[src/rtl/if_fetch_ctrl_if.sv]
// Instruction-memory bus (req/gnt/rvalid) plus the fetch-to-decode valid/ready handshake.
interface if_fetch_ctrl_if;
  logic        imem_req;
  logic [31:0] imem_addr;
  logic        imem_gnt;
  logic        imem_rvalid;
  logic [31:0] imem_rdata;
  logic        instr_valid;
  logic        instr_ready;
  logic [31:0] instr_out;
  logic [31:0] instr_pc;

  modport master (
    output imem_req, imem_addr, instr_valid, instr_out, instr_pc,
    input  imem_gnt, imem_rvalid, imem_rdata, instr_ready
  );

  modport slave (
    input  imem_req, imem_addr, instr_valid, instr_out, instr_pc,
    output imem_gnt, imem_rvalid, imem_rdata, instr_ready
  );
endinterface

[src/rtl/if_fetch_ctrl.sv]
// IF-stage fetch sequencer: one outstanding imem request at a time, result held for decode,
// pc_en pulsed when decode accepts the instruction.
module if_fetch_ctrl #(
  parameter logic [31:0] PC_RESET_VALUE = 32'h0,
  parameter logic [31:0] NOP_INSTR      = 32'h0000_0013,
  parameter int          TIMEOUT_CYCLES = 64
) (
  input  logic           clk,
  input  logic           n_rst,
  input  logic [31:0]    curr_pc,
  output logic           pc_en,
  input  logic           halt,
  input  logic           flush,
  if_fetch_ctrl_if.master bus,
  output logic           fetch_err
);

  // state  | meaning
  // IDLE   | latch curr_pc and start a fetch unless halted/flushed
  // REQ    | imem_req high until granted
  // WAIT   | granted, waiting for rvalid (dropped if killed)
  // HOLD   | instruction presented to decode until accepted or flushed
  // ERR    | bus timeout, parked until flush
  typedef enum logic [2:0] {S_IDLE, S_REQ, S_WAIT, S_HOLD, S_ERR} state_t;

  localparam logic [31:0] TMO_LAST = 32'(TIMEOUT_CYCLES - 1);
  localparam bit          TMO_EN   = (TIMEOUT_CYCLES != 0);

  state_t      r_state, w_next;
  logic        r_kill, w_kill;
  logic [31:0] r_addr, w_addr;
  logic [31:0] r_iout, w_iout;
  logic [31:0] r_ipc, w_ipc;
  logic [31:0] r_cnt, w_cnt;
  logic [31:0] w_cnt_inc;
  logic        w_tmo;
  logic        w_pc_en;

  assign w_cnt_inc = (r_cnt == '1) ? r_cnt : r_cnt + 32'd1;
  assign w_tmo     = TMO_EN && (r_cnt == TMO_LAST);

  always_ff @(posedge clk or negedge n_rst) begin
    if (!n_rst) begin
      r_state <= S_IDLE;
      r_kill  <= 1'b0;
      r_addr  <= PC_RESET_VALUE;
      r_iout  <= NOP_INSTR;
      r_ipc   <= PC_RESET_VALUE;
      r_cnt   <= 32'd0;
    end else begin
      r_state <= w_next;
      r_kill  <= w_kill;
      r_addr  <= w_addr;
      r_iout  <= w_iout;
      r_ipc   <= w_ipc;
      r_cnt   <= w_cnt;
    end
  end

  always_comb begin
    w_next  = r_state;
    w_kill  = r_kill;
    w_addr  = r_addr;
    w_iout  = r_iout;
    w_ipc   = r_ipc;
    w_cnt   = r_cnt;
    w_pc_en = 1'b0;
    case (r_state)
      S_IDLE: begin
        if (flush) begin
          w_iout = NOP_INSTR;
        end else if (!halt) begin
          w_addr = curr_pc;
          w_cnt  = 32'd0;
          w_next = S_REQ;
        end
      end
      S_REQ: begin
        w_cnt = w_cnt_inc;
        if (flush) w_kill = 1'b1;
        if (bus.imem_gnt)  w_next = S_WAIT;
        else if (w_tmo)    w_next = S_ERR;
      end
      S_WAIT: begin
        w_cnt = w_cnt_inc;
        if (bus.imem_rvalid) begin
          // A flush arriving together with the data kills it just like an earlier one.
          if (r_kill || flush) begin
            w_kill = 1'b0;
            w_next = S_IDLE;
          end else begin
            w_iout = bus.imem_rdata;
            w_ipc  = r_addr;
            w_next = S_HOLD;
          end
        end else begin
          if (flush) w_kill = 1'b1;
          if (w_tmo) w_next = S_ERR;
        end
      end
      S_HOLD: begin
        if (flush) begin
          w_iout = NOP_INSTR;
          w_next = S_IDLE;
        end else if (bus.instr_ready) begin
          w_pc_en = 1'b1;
          w_next  = S_IDLE;
        end
      end
      S_ERR: begin
        // Clear any pending kill so the first fetch after recovery is not discarded.
        if (flush) begin
          w_kill = 1'b0;
          w_next = S_IDLE;
        end
      end
      default: w_next = S_IDLE;
    endcase
  end

  assign pc_en           = w_pc_en;
  assign fetch_err       = (r_state == S_ERR);
  assign bus.imem_req    = (r_state == S_REQ);
  assign bus.imem_addr   = r_addr;
  assign bus.instr_valid = (r_state == S_HOLD);
  assign bus.instr_out   = r_iout;
  assign bus.instr_pc    = r_ipc;

endmodule
[src/flat_wrapper.sv]
// flat-port wrapper written by rule: the top's interface ports become plain ports
module if_fetch_ctrl_flat 
#(
  parameter logic [31:0] PC_RESET_VALUE = 32'h0,
  parameter logic [31:0] NOP_INSTR      = 32'h0000_0013,
  parameter int          TIMEOUT_CYCLES = 64
)
  (clk, n_rst, curr_pc, pc_en, halt, flush, fetch_err, bus_imem_req, bus_imem_addr, bus_instr_valid, bus_instr_out, bus_instr_pc, bus_imem_gnt, bus_imem_rvalid, bus_imem_rdata, bus_instr_ready);
  if_fetch_ctrl_if bus_i ();
  input  logic clk;
  input  logic n_rst;
  input  logic [31:0] curr_pc;
  output logic pc_en;
  input  logic halt;
  input  logic flush;
  output logic fetch_err;
  output wire logic [$bits(bus_i.imem_req)-1:0] bus_imem_req;
  output wire logic [$bits(bus_i.imem_addr)-1:0] bus_imem_addr;
  output wire logic [$bits(bus_i.instr_valid)-1:0] bus_instr_valid;
  output wire logic [$bits(bus_i.instr_out)-1:0] bus_instr_out;
  output wire logic [$bits(bus_i.instr_pc)-1:0] bus_instr_pc;
  input wire logic [$bits(bus_i.imem_gnt)-1:0] bus_imem_gnt;
  input wire logic [$bits(bus_i.imem_rvalid)-1:0] bus_imem_rvalid;
  input wire logic [$bits(bus_i.imem_rdata)-1:0] bus_imem_rdata;
  input wire logic [$bits(bus_i.instr_ready)-1:0] bus_instr_ready;
  assign bus_imem_req = bus_i.imem_req;
  assign bus_imem_addr = bus_i.imem_addr;
  assign bus_instr_valid = bus_i.instr_valid;
  assign bus_instr_out = bus_i.instr_out;
  assign bus_instr_pc = bus_i.instr_pc;
  assign bus_i.imem_gnt = bus_imem_gnt;
  assign bus_i.imem_rvalid = bus_imem_rvalid;
  assign bus_i.imem_rdata = bus_imem_rdata;
  assign bus_i.instr_ready = bus_instr_ready;
  if_fetch_ctrl #(.PC_RESET_VALUE(PC_RESET_VALUE), .NOP_INSTR(NOP_INSTR), .TIMEOUT_CYCLES(TIMEOUT_CYCLES)) u_core (.clk(clk), .n_rst(n_rst), .curr_pc(curr_pc), .pc_en(pc_en), .halt(halt), .flush(flush), .bus(bus_i), .fetch_err(fetch_err));
endmodule
[config.mk]
export PLATFORM = asap7
export DESIGN_NAME = if_fetch_ctrl_flat
export DESIGN_NICKNAME = d
export VERILOG_FILES = /design/src/rtl/if_fetch_ctrl_if.sv /design/src/rtl/if_fetch_ctrl.sv /design/src/flat_wrapper.sv
export SDC_FILE = /design/constraint.sdc
export NUM_CORES = 1
export LEC_CHECK = 0
export BUFFER_PORTS_ARGS = -buffer_cell BUFx2_ASAP7_75t_R
export CAP_MARGIN = 20
export CORE_MARGIN = 1
export CORE_UTILIZATION = 55
export CORNER = TC
export CTS_CLUSTER_SIZE = 20
export DETAILED_ROUTE_END_ITERATION = 16
export PLACE_DENSITY = 0.81
export SYNTH_ARGS = -nofsm -noshare
export SYNTH_HDL_FRONTEND = slang
export SYNTH_SLANG_ARGS = --single-unit
[constraint.sdc]
# times in ps, capacitances in fF
create_clock -name clk -period 360 [get_ports clk]
set_input_delay 72 -clock clk [delete_from_list [all_inputs] [get_ports clk]]
set_output_delay 72 -clock clk [all_outputs]
set_load 2 [all_outputs]
==> results of run 1 <==
## power by group through the flow
stage | registers [mW] | logic [mW] | clock network [mW]
after floorplan | 0.765 | 0.795 | 0
after global placement | 0.774 | 1.04 | 0
after detailed placement | 0.777 | 1.05 | 0
after CTS | 0.769 | 1.05 | 0.429
after global routing | 0.779 | 1.10 | 0.443
final | 0.768 | 1.05 | 0.426
## final cells by class
cell class | instances | area, um^2 | share of cell area
well taps | 98 | 2.86 | 0.0226
inverters | 143 | 6.25 | 0.0495
flip-flops and latches | 132 | 50.0 | 0.396
repair buffers | 200 | 15.3 | 0.121
tie cells | 132 | 5.77 | 0.0457
multi-input cells | 411 | 41.1 | 0.325
clock buffers | 21 | 4.05 | 0.0321
clock inverters | 9 | 1.05 | 0.00831
## how the worst max path moves through the flow
stage                 startpoint                to  cells after the start
2_1_floorplan    u_core.r_cnt[0]  u_core.r_cnt[26]                      7
3_3_place_gp     u_core.r_cnt[6]  u_core.r_cnt[16]                      5
3_5_place_dp     u_core.r_cnt[9]  u_core.r_cnt[12]                      5
4_1_cts        u_core.r_state[1]             pc_en                      4
5_1_grt        u_core.r_state[1]             pc_en                      4
6_report       u_core.r_state[1]  u_core.r_cnt[22]                      7
## cell families after synthesis
family,count (synthesis)
xor+xnor,2
compound gates,162
simple gates,247
flops,132
buf+inv,188
other cells,1
## flip-flops by register name, summed over array words and instances, names as in the netlist
signal	count
u_core.bus.imem_addr	32
u_core.bus.instr_out	32
u_core.bus.instr_pc	32
u_core.r_cnt	32
u_core.r_kill	1
u_core.r_state	3
## layer usage
layer  global-route usage  vias up
M3                  0.204      579
M4                 0.0286      120
M6                      0        0
M7                      0        -
M1                      -     2893
M2                  0.261     4156
M5                 0.0423        0
## layout by cell type (no fill, tap or decap), types with 4 or more instances in the layout
cell type and count:
OR5x1 5, OAI21x1 5, OA31x2 4, AO21x1 74, OA21x2 38, NOR2x1 58, NOR3x1 9, AND4x1 17
DFFASRHQNx1 132, TIEHIx1 132, BUFx6f 4, OR4x1 18, OR2x2 10, BUFx3 25, INVx1 143, OA211x2 7
NAND2x1 40, BUFx2 171, OR3x1 16, AND5x1 6, AND3x1 53, AND2x2 9, BUFx10 19, AOI21x1 13
AO221x2 13
## worst register-to-register path, delay by kind of cell, from the launching register on
family,cells,stage delay (ps)
flops,1,74
compound gates,1,32
simple gates,4,168
buf+inv,2,70
## per-stage QoR
stage | hold WS (ps) | power [mW] | utilization
detailed placement | 58.1 | 1.82 | 0.678
finish | 9.31 | 2.24 | 0.707
global placement | 57.7 | 1.81 | 0.678
floorplan | 45.3 | 1.56 | -
global route | 3.80 | 2.32 | 0.707
CTS | 3.99 | 2.25 | 0.707
## what timing repair did
action,4_1_cts,5_1_grt
gates resized for setup,0,0
hold endpoints to repair,0,1
hold buffers,0,1
==> run_summary.xml, run 1 <==
<?xml version="1.0" encoding="UTF-8"?>
<metrics>
  <group name="pwr">
    <metric name="share_seq_of_total_power" unit="">0.342</metric>
    <metric name="power.share.combinational" unit="">0.468</metric>
    <metric name="share_clk_of_total_power" unit="">0.190</metric>
    <metric name="power.switching_fraction" unit="">0.390</metric>
    <metric name="p_switching" unit="uW">876</metric>
    <metric name="p_int" unit="mW">1.37</metric>
    <metric name="power.ir.vdd_worst" unit="mV">5.47</metric>
    <metric name="pwr_cell_area" unit="nW/um^2">17800</metric>
    <metric name="leakage" unit="nW">90.8</metric>
  </group>
  <group name="placement">
    <metric name="detailedPlacementHpwl" unit="um">1560</metric>
    <metric name="minimum_setup_slack_after_placement" unit="ps">33.0</metric>
    <metric name="routabilityCongestion" unit="">0.562</metric>
    <metric name="placedInstanceArea" unit="um^2">121</metric>
    <metric name="buffer_ports.inserted" unit="">170</metric>
    <metric name="numPlacedInstances" unit="">1115</metric>
  </group>
  <group name="logic_synthesis">
    <metric name="post_synthesis_share_of_cell_area_spent_on_full_adders_half_adders_and_majority_gates" unit="">0</metric>
    <metric name="synthSimpleGateAreaFrac" unit="">0.231</metric>
    <metric name="postSynthRegisterBits" unit="">132</metric>
    <metric name="area_of_the_mapped_netlist" unit="um^2">101</metric>
    <metric name="avg_cell_area_syn" unit="um^2">0.138</metric>
    <metric name="yosys_warnings" unit="">1</metric>
    <metric name="synthesis.instances" unit="">732</metric>
    <metric name="post-synth-top-area-cell" unit="">DFFASRHQNx1</metric>
    <metric name="complex_gate_fraction_of_the_synthesized_area" unit="">0.172</metric>
    <metric name="yosysMostFrequentCell" unit="">INVx1</metric>
    <metric name="yosysUniqueCellTypes" unit="">35</metric>
    <metric name="synth-main-ff-cell" unit="">DFFASRHQNx1</metric>
    <metric name="synth_comb_area_leader" unit="">simple AND/OR/NAND/NOR gates</metric>
    <metric name="ys_top_cells_by_area" unit="">DFFASRHQNx1 (50%), AO21x1 (6.4%), INVx1 (6.2%), NOR2x1 (5.0%), AND3x1 (4.6%)</metric>
    <metric name="async_reset_ff_frac" unit="">1.00</metric>
    <metric name="yosys-top-cells-count" unit="">INVx1 (143), DFFASRHQNx1 (132), AO21x1 (74)</metric>
    <metric name="synth.top_cell.area_share" unit="">0.495</metric>
    <metric name="portion_of_the_post_synthesis_area_used_by_sequential_elements" unit="">0.495</metric>
    <metric name="synth-xor-area-share" unit="">0.00318</metric>
  </group>
  <group name="final_layout">
    <metric name="final_cells" unit="">1146</metric>
    <metric name="num-fill-cells" unit="">930</metric>
    <metric name="drive_gt1_frac" unit="">0.306</metric>
    <metric name="layout.nets" unit="">1108</metric>
    <metric name="final_design_area_no_fill" unit="um^2">126</metric>
    <metric name="antenna_diode_count" unit="">0</metric>
    <metric name="syn2layout_area_growth" unit="%">25.1</metric>
  </group>
  <group name="floorplan">
    <metric name="die_w" unit="um">15.6</metric>
    <metric name="vertical_die_dimension" unit="um">15.6</metric>
    <metric name="placement_rows" unit="">49</metric>
    <metric name="start_util" unit="">0.566</metric>
    <metric name="die_area" unit="um^2">242</metric>
    <metric name="top_level_ports" unit="">171</metric>
    <metric name="fp.coreArea" unit="um^2">179</metric>
  </group>
  <group name="worst_setup_path">
    <metric name="crit_chain" unit="">BUFx3 -&gt; AND3x1 -&gt; AND3x1 -&gt; BUFx6f -&gt; NOR2x1 -&gt; OA21x2 -&gt; OR3x1</metric>
    <metric name="r2r.worst_path.cells" unit="">7</metric>
    <metric name="worst-path-buf-inv" unit="">2</metric>
    <metric name="worst_setup_path_start_kind" unit="">flip-flop</metric>
    <metric name="cpPeakStageDelay" unit="ps">74</metric>
    <metric name="setup.worst_path.class" unit="">flip-flop to flip-flop</metric>
    <metric name="required" unit="ps">435</metric>
    <metric name="crit_fanout" unit="">65</metric>
    <metric name="cell_occurring_most_often_along_the_worst_timing_path" unit="">AND3x1</metric>
    <metric name="cpLargestDelayFamily" unit="">simple AND/OR/NAND/NOR gates</metric>
    <metric name="rr_startpoint" unit="">u_core.r_state[1]</metric>
    <metric name="worst_path_max_delay_cell" unit="">DFFASRHQNx1</metric>
    <metric name="regToRegEndpoint" unit="">u_core.r_cnt[22]</metric>
    <metric name="cp-end-kind" unit="">flip-flop</metric>
    <metric name="timing.reg2reg.setup_slack" unit="ps">8</metric>
    <metric name="crit_arrival" unit="ps">426</metric>
  </group>
  <group name="global_routing">
    <metric name="gr-usage-all-layers" unit="">0.108</metric>
    <metric name="grt_first_pass_wirelength" unit="um">3440</metric>
    <metric name="global_route.overflow_total" unit="">0</metric>
    <metric name="first_global_vias" unit="">6977</metric>
    <metric name="pin_count_of_the_biggest_net_entering_global_routing" unit="">66</metric>
  </group>
  <group name="timing">
    <metric name="setup_tns" unit="ps">0</metric>
    <metric name="maxSlewViolCount" unit="">0</metric>
    <metric name="postLayoutSetupSlackWorst" unit="ps">8.17</metric>
    <metric name="slew_headroom" unit="">0.335</metric>
    <metric name="worst_slew_pin_slew" unit="ps">213</metric>
    <metric name="final.min_clock_period" unit="ps">352</metric>
    <metric name="setup_viol" unit="">0</metric>
    <metric name="unrepaired_setup_endpoints_after_global_routing" unit="">false</metric>
    <metric name="finalHoldViolations" unit="">0</metric>
    <metric name="finalCritPeriodShare" unit="">0.977</metric>
    <metric name="fin_worst_skew" unit="ps">5.21</metric>
    <metric name="highest_clock_rate" unit="MHz">2840</metric>
  </group>
  <group name="hold_path">
    <metric name="whs_endpoint" unit="">u_core.bus.imem_addr[1]</metric>
    <metric name="worstHoldStart" unit="">curr_pc[1]</metric>
    <metric name="min_delay_path_depth" unit="">2</metric>
    <metric name="hold_path_class" unit="">input port to flip-flop</metric>
  </group>
  <group name="drt">
    <metric name="route.detailed.vias_per_inst" unit="">6.76</metric>
    <metric name="m4_wirelength" unit="um">248</metric>
    <metric name="drt_iter0_markers" unit="">299</metric>
    <metric name="route.top_layer_used" unit="">M5</metric>
    <metric name="routed_wire_length_per_instance" unit="um">1.86</metric>
    <metric name="via_count" unit="">7748</metric>
    <metric name="routed_wirelength" unit="um">2140</metric>
    <metric name="wl_m2" unit="um">754</metric>
    <metric name="drc" unit="">0</metric>
    <metric name="final_antenna_net_count" unit="">0</metric>
    <metric name="m3WireLength" unit="um">1020</metric>
    <metric name="drt_pass1_iterations" unit="">4</metric>
  </group>
  <group name="clock_network">
    <metric name="cts.htree.levels" unit="">4</metric>
    <metric name="clk_transition_reported_paths" unit="ps">15</metric>
    <metric name="clock_root_buffer" unit="">BUFx4</metric>
    <metric name="cts-buffers-inserted" unit="">17</metric>
    <metric name="cts_tree" unit="">done</metric>
    <metric name="numClockSinks" unit="">132</metric>
    <metric name="post-cts-setup-buffers" unit="">0</metric>
    <metric name="cts_max_path_buffers" unit="">2</metric>
    <metric name="worstSkewPairLatency" unit="ps">83</metric>
  </group>
  <group name="outcome">
    <metric name="outcome" unit="">completed</metric>
  </group>
  <group name="flow_run">
    <metric name="maxCapViolations" unit="">0</metric>
  </group>
</metrics>
Power figures use the tool's default switching activity.
==> inputs of run 2 (changes only) <==
--- a/config.mk
+++ b/config.mk
@@ -5,6 +5,7 @@
 export SDC_FILE = /design/constraint.sdc
 export NUM_CORES = 1
 export LEC_CHECK = 0
+export ABC_AREA = 1
 export BUFFER_PORTS_ARGS = -buffer_cell BUFx2_ASAP7_75t_R
 export CAP_MARGIN = 20
 export CORE_MARGIN = 1
==> run_summary.xml, run 2 <==
<?xml version="1.0" encoding="UTF-8"?>
<metrics>
  <group name="timing">
    <metric name="worst_slew_pin_slew" unit="ps">133</metric>
    <metric name="finalCritPeriodShare" unit="">0.943</metric>
    <metric name="final.min_clock_period" unit="ps">339</metric>
    <metric name="unrepaired_setup_endpoints_after_global_routing" unit="">false</metric>
    <metric name="setup_viol" unit="">0</metric>
    <metric name="maxSlewViolCount" unit="">0</metric>
    <metric name="slew_headroom" unit="">0.584</metric>
    <metric name="setup_tns" unit="ps">0</metric>
    <metric name="finalHoldViolations" unit="">0</metric>
    <metric name="fin_worst_skew" unit="ps">7.08</metric>
    <metric name="highest_clock_rate" unit="MHz">2950</metric>
  </group>
  <group name="clock_network">
    <metric name="cts.htree.levels" unit="">4</metric>
    <metric name="cts_tree" unit="">done</metric>
    <metric name="worstSkewPairLatency" unit="ps">85</metric>
    <metric name="clock_root_buffer" unit="">BUFx4</metric>
    <metric name="numClockSinks" unit="">132</metric>
    <metric name="cts-buffers-inserted" unit="">17</metric>
    <metric name="cts_max_path_buffers" unit="">2</metric>
    <metric name="clk_transition_reported_paths" unit="ps">16</metric>
  </group>
  <group name="drt">
    <metric name="drt_iter0_markers" unit="">169</metric>
    <metric name="routed_wire_length_per_instance" unit="um">1.78</metric>
    <metric name="drt_pass1_iterations" unit="">4</metric>
    <metric name="final_antenna_net_count" unit="">0</metric>
    <metric name="routed_wirelength" unit="um">2190</metric>
    <metric name="via_count" unit="">7785</metric>
    <metric name="route.detailed.vias_per_inst" unit="">6.34</metric>
    <metric name="drc" unit="">0</metric>
  </group>
  <group name="worst_setup_path">
    <metric name="crit_chain" unit="">INVx1 -&gt; AND3x1 -&gt; AND3x1 -&gt; BUFx2</metric>
    <metric name="critical_path.startpoint" unit="">u_core.r_state[0]</metric>
    <metric name="crit_arrival" unit="ps">267</metric>
    <metric name="worst_path_max_delay_cell" unit="">DFFASRHQNx1</metric>
    <metric name="cell_occurring_most_often_along_the_worst_timing_path" unit="">AND3x1</metric>
    <metric name="cpPeakStageDelay" unit="ps">75</metric>
    <metric name="cp-end-kind" unit="">output port</metric>
    <metric name="required" unit="ps">288</metric>
    <metric name="crit_fanout" unit="">5</metric>
    <metric name="rr_startpoint" unit="">u_core.r_cnt[1]</metric>
    <metric name="worst_setup_path_start_kind" unit="">flip-flop</metric>
    <metric name="setup.worst_path.class" unit="">flip-flop to output port</metric>
  </group>
  <group name="logic_synthesis">
    <metric name="postSynthRegisterBits" unit="">132</metric>
    <metric name="portion_of_the_post_synthesis_area_used_by_sequential_elements" unit="">0.468</metric>
    <metric name="async_reset_ff_frac" unit="">1.00</metric>
    <metric name="yosysUniqueCellTypes" unit="">33</metric>
    <metric name="ys_top_cells_by_area" unit="">DFFASRHQNx1 (47%), OAI21x1 (9.1%), NOR2x1 (7.8%), INVx1 (7.1%), NAND2x1 (6.1%)</metric>
    <metric name="avg_cell_area_syn" unit="um^2">0.132</metric>
    <metric name="yosys-top-cells-count" unit="">INVx1 (173), DFFASRHQNx1 (132), NOR2x1 (95)</metric>
    <metric name="yosysMostFrequentCell" unit="">INVx1</metric>
    <metric name="yosys_warnings" unit="">1</metric>
    <metric name="area_of_the_mapped_netlist" unit="um^2">107</metric>
    <metric name="synthesis.instances" unit="">810</metric>
    <metric name="synth.top_cell.area_share" unit="">0.468</metric>
    <metric name="post-synth-top-area-cell" unit="">DFFASRHQNx1</metric>
    <metric name="synth-main-ff-cell" unit="">DFFASRHQNx1</metric>
  </group>
  <group name="placement">
    <metric name="buffer_ports.inserted" unit="">170</metric>
    <metric name="numPlacedInstances" unit="">1194</metric>
    <metric name="routabilityCongestion" unit="">0.541</metric>
    <metric name="detailedPlacementHpwl" unit="um">1660</metric>
  </group>
  <group name="hold_path">
    <metric name="hold_path_class" unit="">input port to flip-flop</metric>
    <metric name="worstHoldStart" unit="">bus_imem_rdata[1]</metric>
  </group>
  <group name="pwr">
    <metric name="power.ir.vdd_worst" unit="mV">5.75</metric>
    <metric name="power.total" unit="mW">2.02</metric>
    <metric name="leakage" unit="nW">92.1</metric>
    <metric name="pwr_cell_area" unit="nW/um^2">15300</metric>
  </group>
  <group name="global_routing">
    <metric name="global_route.overflow_total" unit="">0</metric>
    <metric name="grt_first_pass_wirelength" unit="um">3490</metric>
    <metric name="first_global_vias" unit="">7273</metric>
    <metric name="gr-usage-all-layers" unit="">0.108</metric>
    <metric name="pin_count_of_the_biggest_net_entering_global_routing" unit="">68</metric>
  </group>
  <group name="final_layout">
    <metric name="final_common_cell" unit="">INVx1</metric>
    <metric name="num-fill-cells" unit="">999</metric>
    <metric name="drive_gt1_frac" unit="">0.233</metric>
    <metric name="leading_cell_types_in_the_layout_fill_and_taps_excluded" unit="">INVx1 (173), BUFx2 (171), DFFASRHQNx1 (132), TIEHIx1 (132), NOR2x1 (95)</metric>
    <metric name="layout.nets" unit="">1183</metric>
    <metric name="final_cells" unit="">1227</metric>
    <metric name="antenna_diode_count" unit="">0</metric>
    <metric name="postLayoutCoreUtil" unit="">0.690</metric>
    <metric name="syn2layout_area_growth" unit="%">23.3</metric>
  </group>
  <group name="floorplan">
    <metric name="top_level_ports" unit="">171</metric>
    <metric name="start_util" unit="">0.559</metric>
    <metric name="fp.coreArea" unit="um^2">191</metric>
    <metric name="vertical_die_dimension" unit="um">15.9</metric>
    <metric name="placement_rows" unit="">51</metric>
    <metric name="die_area" unit="um^2">254</metric>
    <metric name="die_w" unit="um">15.9</metric>
  </group>
  <group name="outcome">
    <metric name="outcome" unit="">completed</metric>
  </group>
  <group name="flow_run">
    <metric name="maxCapViolations" unit="">0</metric>
  </group>
</metrics>
run 2: changes by cell type after synthesis, moves of 9 or more:
cell,previous run,this run
AND3x1,53,40
AND4x1,17,8
AO221x2,13,0
BUFx2,36,23
INVx1,143,173
NAND2x1,40,75
NOR2x1,58,95
OA21x2,38,5
OAI21x1,5,83
OR3x1,16,32
OR4x1,18,2
XOR2x2,1,13
run 2: report_power, final:
group          internal [mW]  switching, mW
combinational          0.357          0.529
clock                  0.239          0.195
sequential             0.594          0.103
total                   1.19          0.826
run 2: cells by family (layout without fill, tap and decap cells):
| family | count (synthesis) | in the layout | share of synthesized area |
|---|---|---|---|
| buffers and inverters | 211 | 395 | 0.102 |
| AO/OA/AOI/OAI | 169 | 169 | 0.164 |
| flip-flops | 132 | 132 | 0.468 |
| AND/OR/NAND/NOR | 283 | 283 | 0.244 |
| XOR/XNOR | 14 | 14 | 0.0210 |
| other | 1 | 132 | 0.000409 |
run 2: final timing paths:
kind | end | slack (ps) | cells after the start
min in group asynchronous | u_core.bus.imem_addr[2] | 17 | 2
worst max register to register | u_core.r_cnt[21] | 38 | 8
max in group asynchronous | u_core.r_cnt[9] | 226 | 3
worst min register to register | u_core.bus.instr_out[5] | 55 | 1
worst min-delay path | u_core.bus.instr_out[1] | 10 | 3
worst max-delay path | pc_en | 21 | 4
run 2: per-layer routing:
layer	vias to the layer above	part of all wire	wire [um]	track usage
M3	580	0.49	1070	0.219
M6	0	0	0	0
M1	2980	-	-	-
M2	4100	0.32	699	0.239
M7	-	0	0	0
M4	125	0.12	273	0.0301
M5	0	0.068	149	0.0413
run 2: area by class of cell:
cell class                      count  area [um^2]  share of cell area
Sequential cell                   132         50.0               0.379
Inverter                          176         7.77              0.0589
Clock inverter                     12         1.39              0.0105
Multi-Input combinational cell    466         45.9               0.348
Tap cell                          102         2.97              0.0226
Tie cell                          132         5.77              0.0438
Timing Repair Buffer              187         14.1               0.107
Clock buffer                       20         3.85              0.0292
run 2: metrics by stage:
| stage | cell area [um^2] | hold slack [ps] | setup slack [ps] |
|---|---|---|---|
| final | 132 | 10.4 | 20.6 |
| after global routing | 132 | 6.39 | 6.84 |
| after CTS | 132 | 2.79 | 16.0 |
| after detailed placement | 127 | 56.4 | 42.9 |
| after global placement | 127 | 56.0 | 43.3 |
| after floorplan | 113 | 45.3 | 52.6 |
run 2: repair_timing:
item | 4_1_cts | 5_1_grt
gates resized for setup | 0 | 0
hold buffers | 0 | 1
endpoints found under the hold margin | 0 | 3
setup buffers | 0 | 0
run 2: critical path, delay by kind of cell, from the launching register on:
| kind | cells | cell delay [ps] |
|---|---|---|
| buffers and inverters | 2 | 46 |
| AND/OR/NAND/NOR | 2 | 63 |
| flip-flops | 1 | 75 |
==> inputs of run 3 (changes only) <==
--- a/config.mk
+++ b/config.mk
@@ -6,7 +6,7 @@
 export NUM_CORES = 1
 export LEC_CHECK = 0
 export ABC_AREA = 1
-export BUFFER_PORTS_ARGS = -buffer_cell BUFx2_ASAP7_75t_R
+export BUFFER_PORTS_ARGS = -buffer_cell BUFx4_ASAP7_75t_R
 export CAP_MARGIN = 20
 export CORE_MARGIN = 1
 export CORE_UTILIZATION = 55
==> run_summary.xml, run 3 (synthesis gave the netlist of run 2 again) <==
<?xml version="1.0" encoding="UTF-8"?>
<metrics>
  <group name="placement">
    <metric name="numPlacedInstances" unit="">1192</metric>
    <metric name="routabilityCongestion" unit="">0.550</metric>
    <metric name="buffer_ports.inserted" unit="">170</metric>
    <metric name="detailedPlacementHpwl" unit="um">1660</metric>
  </group>
  <group name="global_routing">
    <metric name="first_global_vias" unit="">7159</metric>
    <metric name="grt_first_pass_wirelength" unit="um">3510</metric>
    <metric name="pin_count_of_the_biggest_net_entering_global_routing" unit="">68</metric>
    <metric name="gr-usage-all-layers" unit="">0.109</metric>
    <metric name="global_route.overflow_total" unit="">0</metric>
  </group>
  <group name="worst_setup_path">
    <metric name="crit_arrival" unit="ps">264</metric>
    <metric name="required" unit="ps">288</metric>
    <metric name="crit_fanout" unit="">5</metric>
    <metric name="setup.worst_path.class" unit="">flip-flop to output port</metric>
    <metric name="worst_setup_path_start_kind" unit="">flip-flop</metric>
    <metric name="cp-end-kind" unit="">output port</metric>
    <metric name="r2r.worst_path.cells" unit="">8</metric>
  </group>
  <group name="timing">
    <metric name="maxSlewViolCount" unit="">0</metric>
    <metric name="setup_tns" unit="ps">0</metric>
    <metric name="finalHoldViolations" unit="">0</metric>
    <metric name="fin_worst_skew" unit="ps">6.16</metric>
    <metric name="worst_slew_pin_slew" unit="ps">138</metric>
    <metric name="slew_headroom" unit="">0.569</metric>
    <metric name="highest_clock_rate" unit="MHz">2980</metric>
    <metric name="finalCritPeriodShare" unit="">0.932</metric>
    <metric name="setup_viol" unit="">0</metric>
    <metric name="final.min_clock_period" unit="ps">336</metric>
    <metric name="unrepaired_setup_endpoints_after_global_routing" unit="">false</metric>
    <metric name="fin_hold_ws" unit="ps">6.43</metric>
  </group>
  <group name="clock_network">
    <metric name="clk_transition_reported_paths" unit="ps">15</metric>
    <metric name="cts-buffers-inserted" unit="">17</metric>
    <metric name="cts_max_path_buffers" unit="">2</metric>
    <metric name="numClockSinks" unit="">132</metric>
    <metric name="clock_root_buffer" unit="">BUFx4</metric>
    <metric name="worstSkewPairLatency" unit="ps">85</metric>
    <metric name="cts_tree" unit="">done</metric>
    <metric name="cts.hold.buffers_added" unit="">0</metric>
    <metric name="cts.repair.resized" unit="">0</metric>
    <metric name="cts.htree.levels" unit="">4</metric>
    <metric name="post-cts-setup-buffers" unit="">0</metric>
  </group>
  <group name="final_layout">
    <metric name="antenna_diode_count" unit="">0</metric>
    <metric name="leading_cell_types_in_the_layout_fill_and_taps_excluded" unit="">INVx1 (173), BUFx4 (171), DFFASRHQNx1 (132), TIEHIx1 (132), NOR2x1 (95)</metric>
    <metric name="drive_gt1_frac" unit="">0.231</metric>
    <metric name="multi_input_gate_area_in_the_final_layout" unit="um^2">45.9</metric>
    <metric name="final_common_cell" unit="">INVx1</metric>
    <metric name="final_cells" unit="">1224</metric>
    <metric name="syn2layout_area_growth" unit="%">27.5</metric>
    <metric name="layout.nets" unit="">1180</metric>
    <metric name="num-fill-cells" unit="">1011</metric>
    <metric name="regArea" unit="um^2">50.0</metric>
  </group>
  <group name="pwr">
    <metric name="share_seq_of_total_power" unit="">0.332</metric>
    <metric name="p_switching" unit="uW">825</metric>
    <metric name="leakage" unit="nW">101</metric>
    <metric name="power.share.combinational" unit="">0.471</metric>
    <metric name="share_clk_of_total_power" unit="">0.198</metric>
    <metric name="pwr_cell_area" unit="nW/um^2">15400</metric>
    <metric name="power.switching_fraction" unit="">0.394</metric>
    <metric name="power.ir.vdd_worst" unit="mV">5.89</metric>
    <metric name="p_int" unit="mW">1.27</metric>
  </group>
  <group name="drt">
    <metric name="routed_wire_length_per_instance" unit="um">1.81</metric>
    <metric name="routed_wirelength" unit="um">2220</metric>
    <metric name="route.detailed.vias_per_inst" unit="">6.26</metric>
    <metric name="via_count" unit="">7666</metric>
    <metric name="final_antenna_net_count" unit="">0</metric>
    <metric name="drc" unit="">0</metric>
    <metric name="drt_pass1_iterations" unit="">4</metric>
    <metric name="drt_iter0_markers" unit="">121</metric>
  </group>
  <group name="floorplan">
    <metric name="top_level_ports" unit="">171</metric>
    <metric name="die_w" unit="um">15.9</metric>
    <metric name="start_util" unit="">0.559</metric>
    <metric name="vertical_die_dimension" unit="um">15.9</metric>
    <metric name="placement_rows" unit="">51</metric>
    <metric name="die_area" unit="um^2">254</metric>
    <metric name="fp.coreArea" unit="um^2">191</metric>
  </group>
  <group name="outcome">
    <metric name="outcome" unit="">completed</metric>
  </group>
  <group name="flow_run">
    <metric name="maxCapViolations" unit="">0</metric>
  </group>
  <group name="hold_path">
    <metric name="hold_path_class" unit="">input port to async pin</metric>
  </group>
</metrics>
[run 3: changes by cell type in the layout (fill, tap and decap cells not counted)]
cell and delta:
BUFx6f +3, INVx3 +1, INVx5 -1, BUFx10 -3, INVx6 +1, BUFx4 +169, BUFx2 -169, BUFx3 -4
[run 3: per-stage QoR]
| stage | util | power, mW | setup WS [ps] | instance area [um^2] |
|---|---|---|---|---|
| after detailed placement | 0.687 | 1.69 | 36.2 | 131 |
| after floorplan | - | 1.35 | 52.6 | 113 |
| after global placement | 0.687 | 1.68 | 39.0 | 131 |
| after CTS | 0.714 | 2.11 | 23.2 | 136 |
| after global routing | 0.714 | 2.17 | 13.6 | 136 |
| final | 0.714 | 2.10 | 24.4 | 136 |
[run 3: power by group through the flow]
| stage | sequential, mW | clock (mW) | combinational (mW) |
|---|---|---|---|
| finish | 0.695 | 0.414 | 0.987 |
| CTS | 0.695 | 0.418 | 0.992 |
| detailed placement | 0.704 | 0 | 0.988 |
| global route | 0.704 | 0.432 | 1.03 |
| global placement | 0.701 | 0 | 0.982 |
| floorplan | 0.692 | 0 | 0.663 |
[run 3: worst max-delay path, stage by stage, from the launching register on]
cell	delay [ps]
DFFASRHQNx1	76
INVx2	21
AND3x1	31
AND3x1	25
BUFx4	26
[run 3: area by class of cell]
class,instances,area share
flip-flops and latches,132,0.367
multi-input cells,466,0.337
repair buffers,184,0.138
inverters,176,0.0570
tie cells,132,0.0423
clock buffers,19,0.0258
well taps,102,0.0218
clock inverters,13,0.0108
[run 3: layer usage]
metal	routed length, um	vias up	track usage
M4	262	133	0.0316
M1	-	2974	-
M5	159	0	0.0454
M7	0	-	0
M6	0	0	0
M3	1060	522	0.218
M2	736	4037	0.243
[run 3: path summary, 6_finish.rpt]
| path | from | end | slack, ps |
|---|---|---|---|
| min in group clk | bus_imem_rdata[4] | u_core.bus.instr_out[4] | 17 |
| worst min register to register | u_core.bus.instr_out[14] | u_core.bus.instr_out[14] | 56 |
| max in group asynchronous | n_rst | u_core.r_cnt[13] | 243 |
| worst max-delay path | u_core.r_state[1] | pc_en | 24 |
| worst max register to register | u_core.r_cnt[0] | u_core.r_cnt[21] | 33 |
| worst min-delay path | n_rst | u_core.bus.imem_addr[2] | 6 |
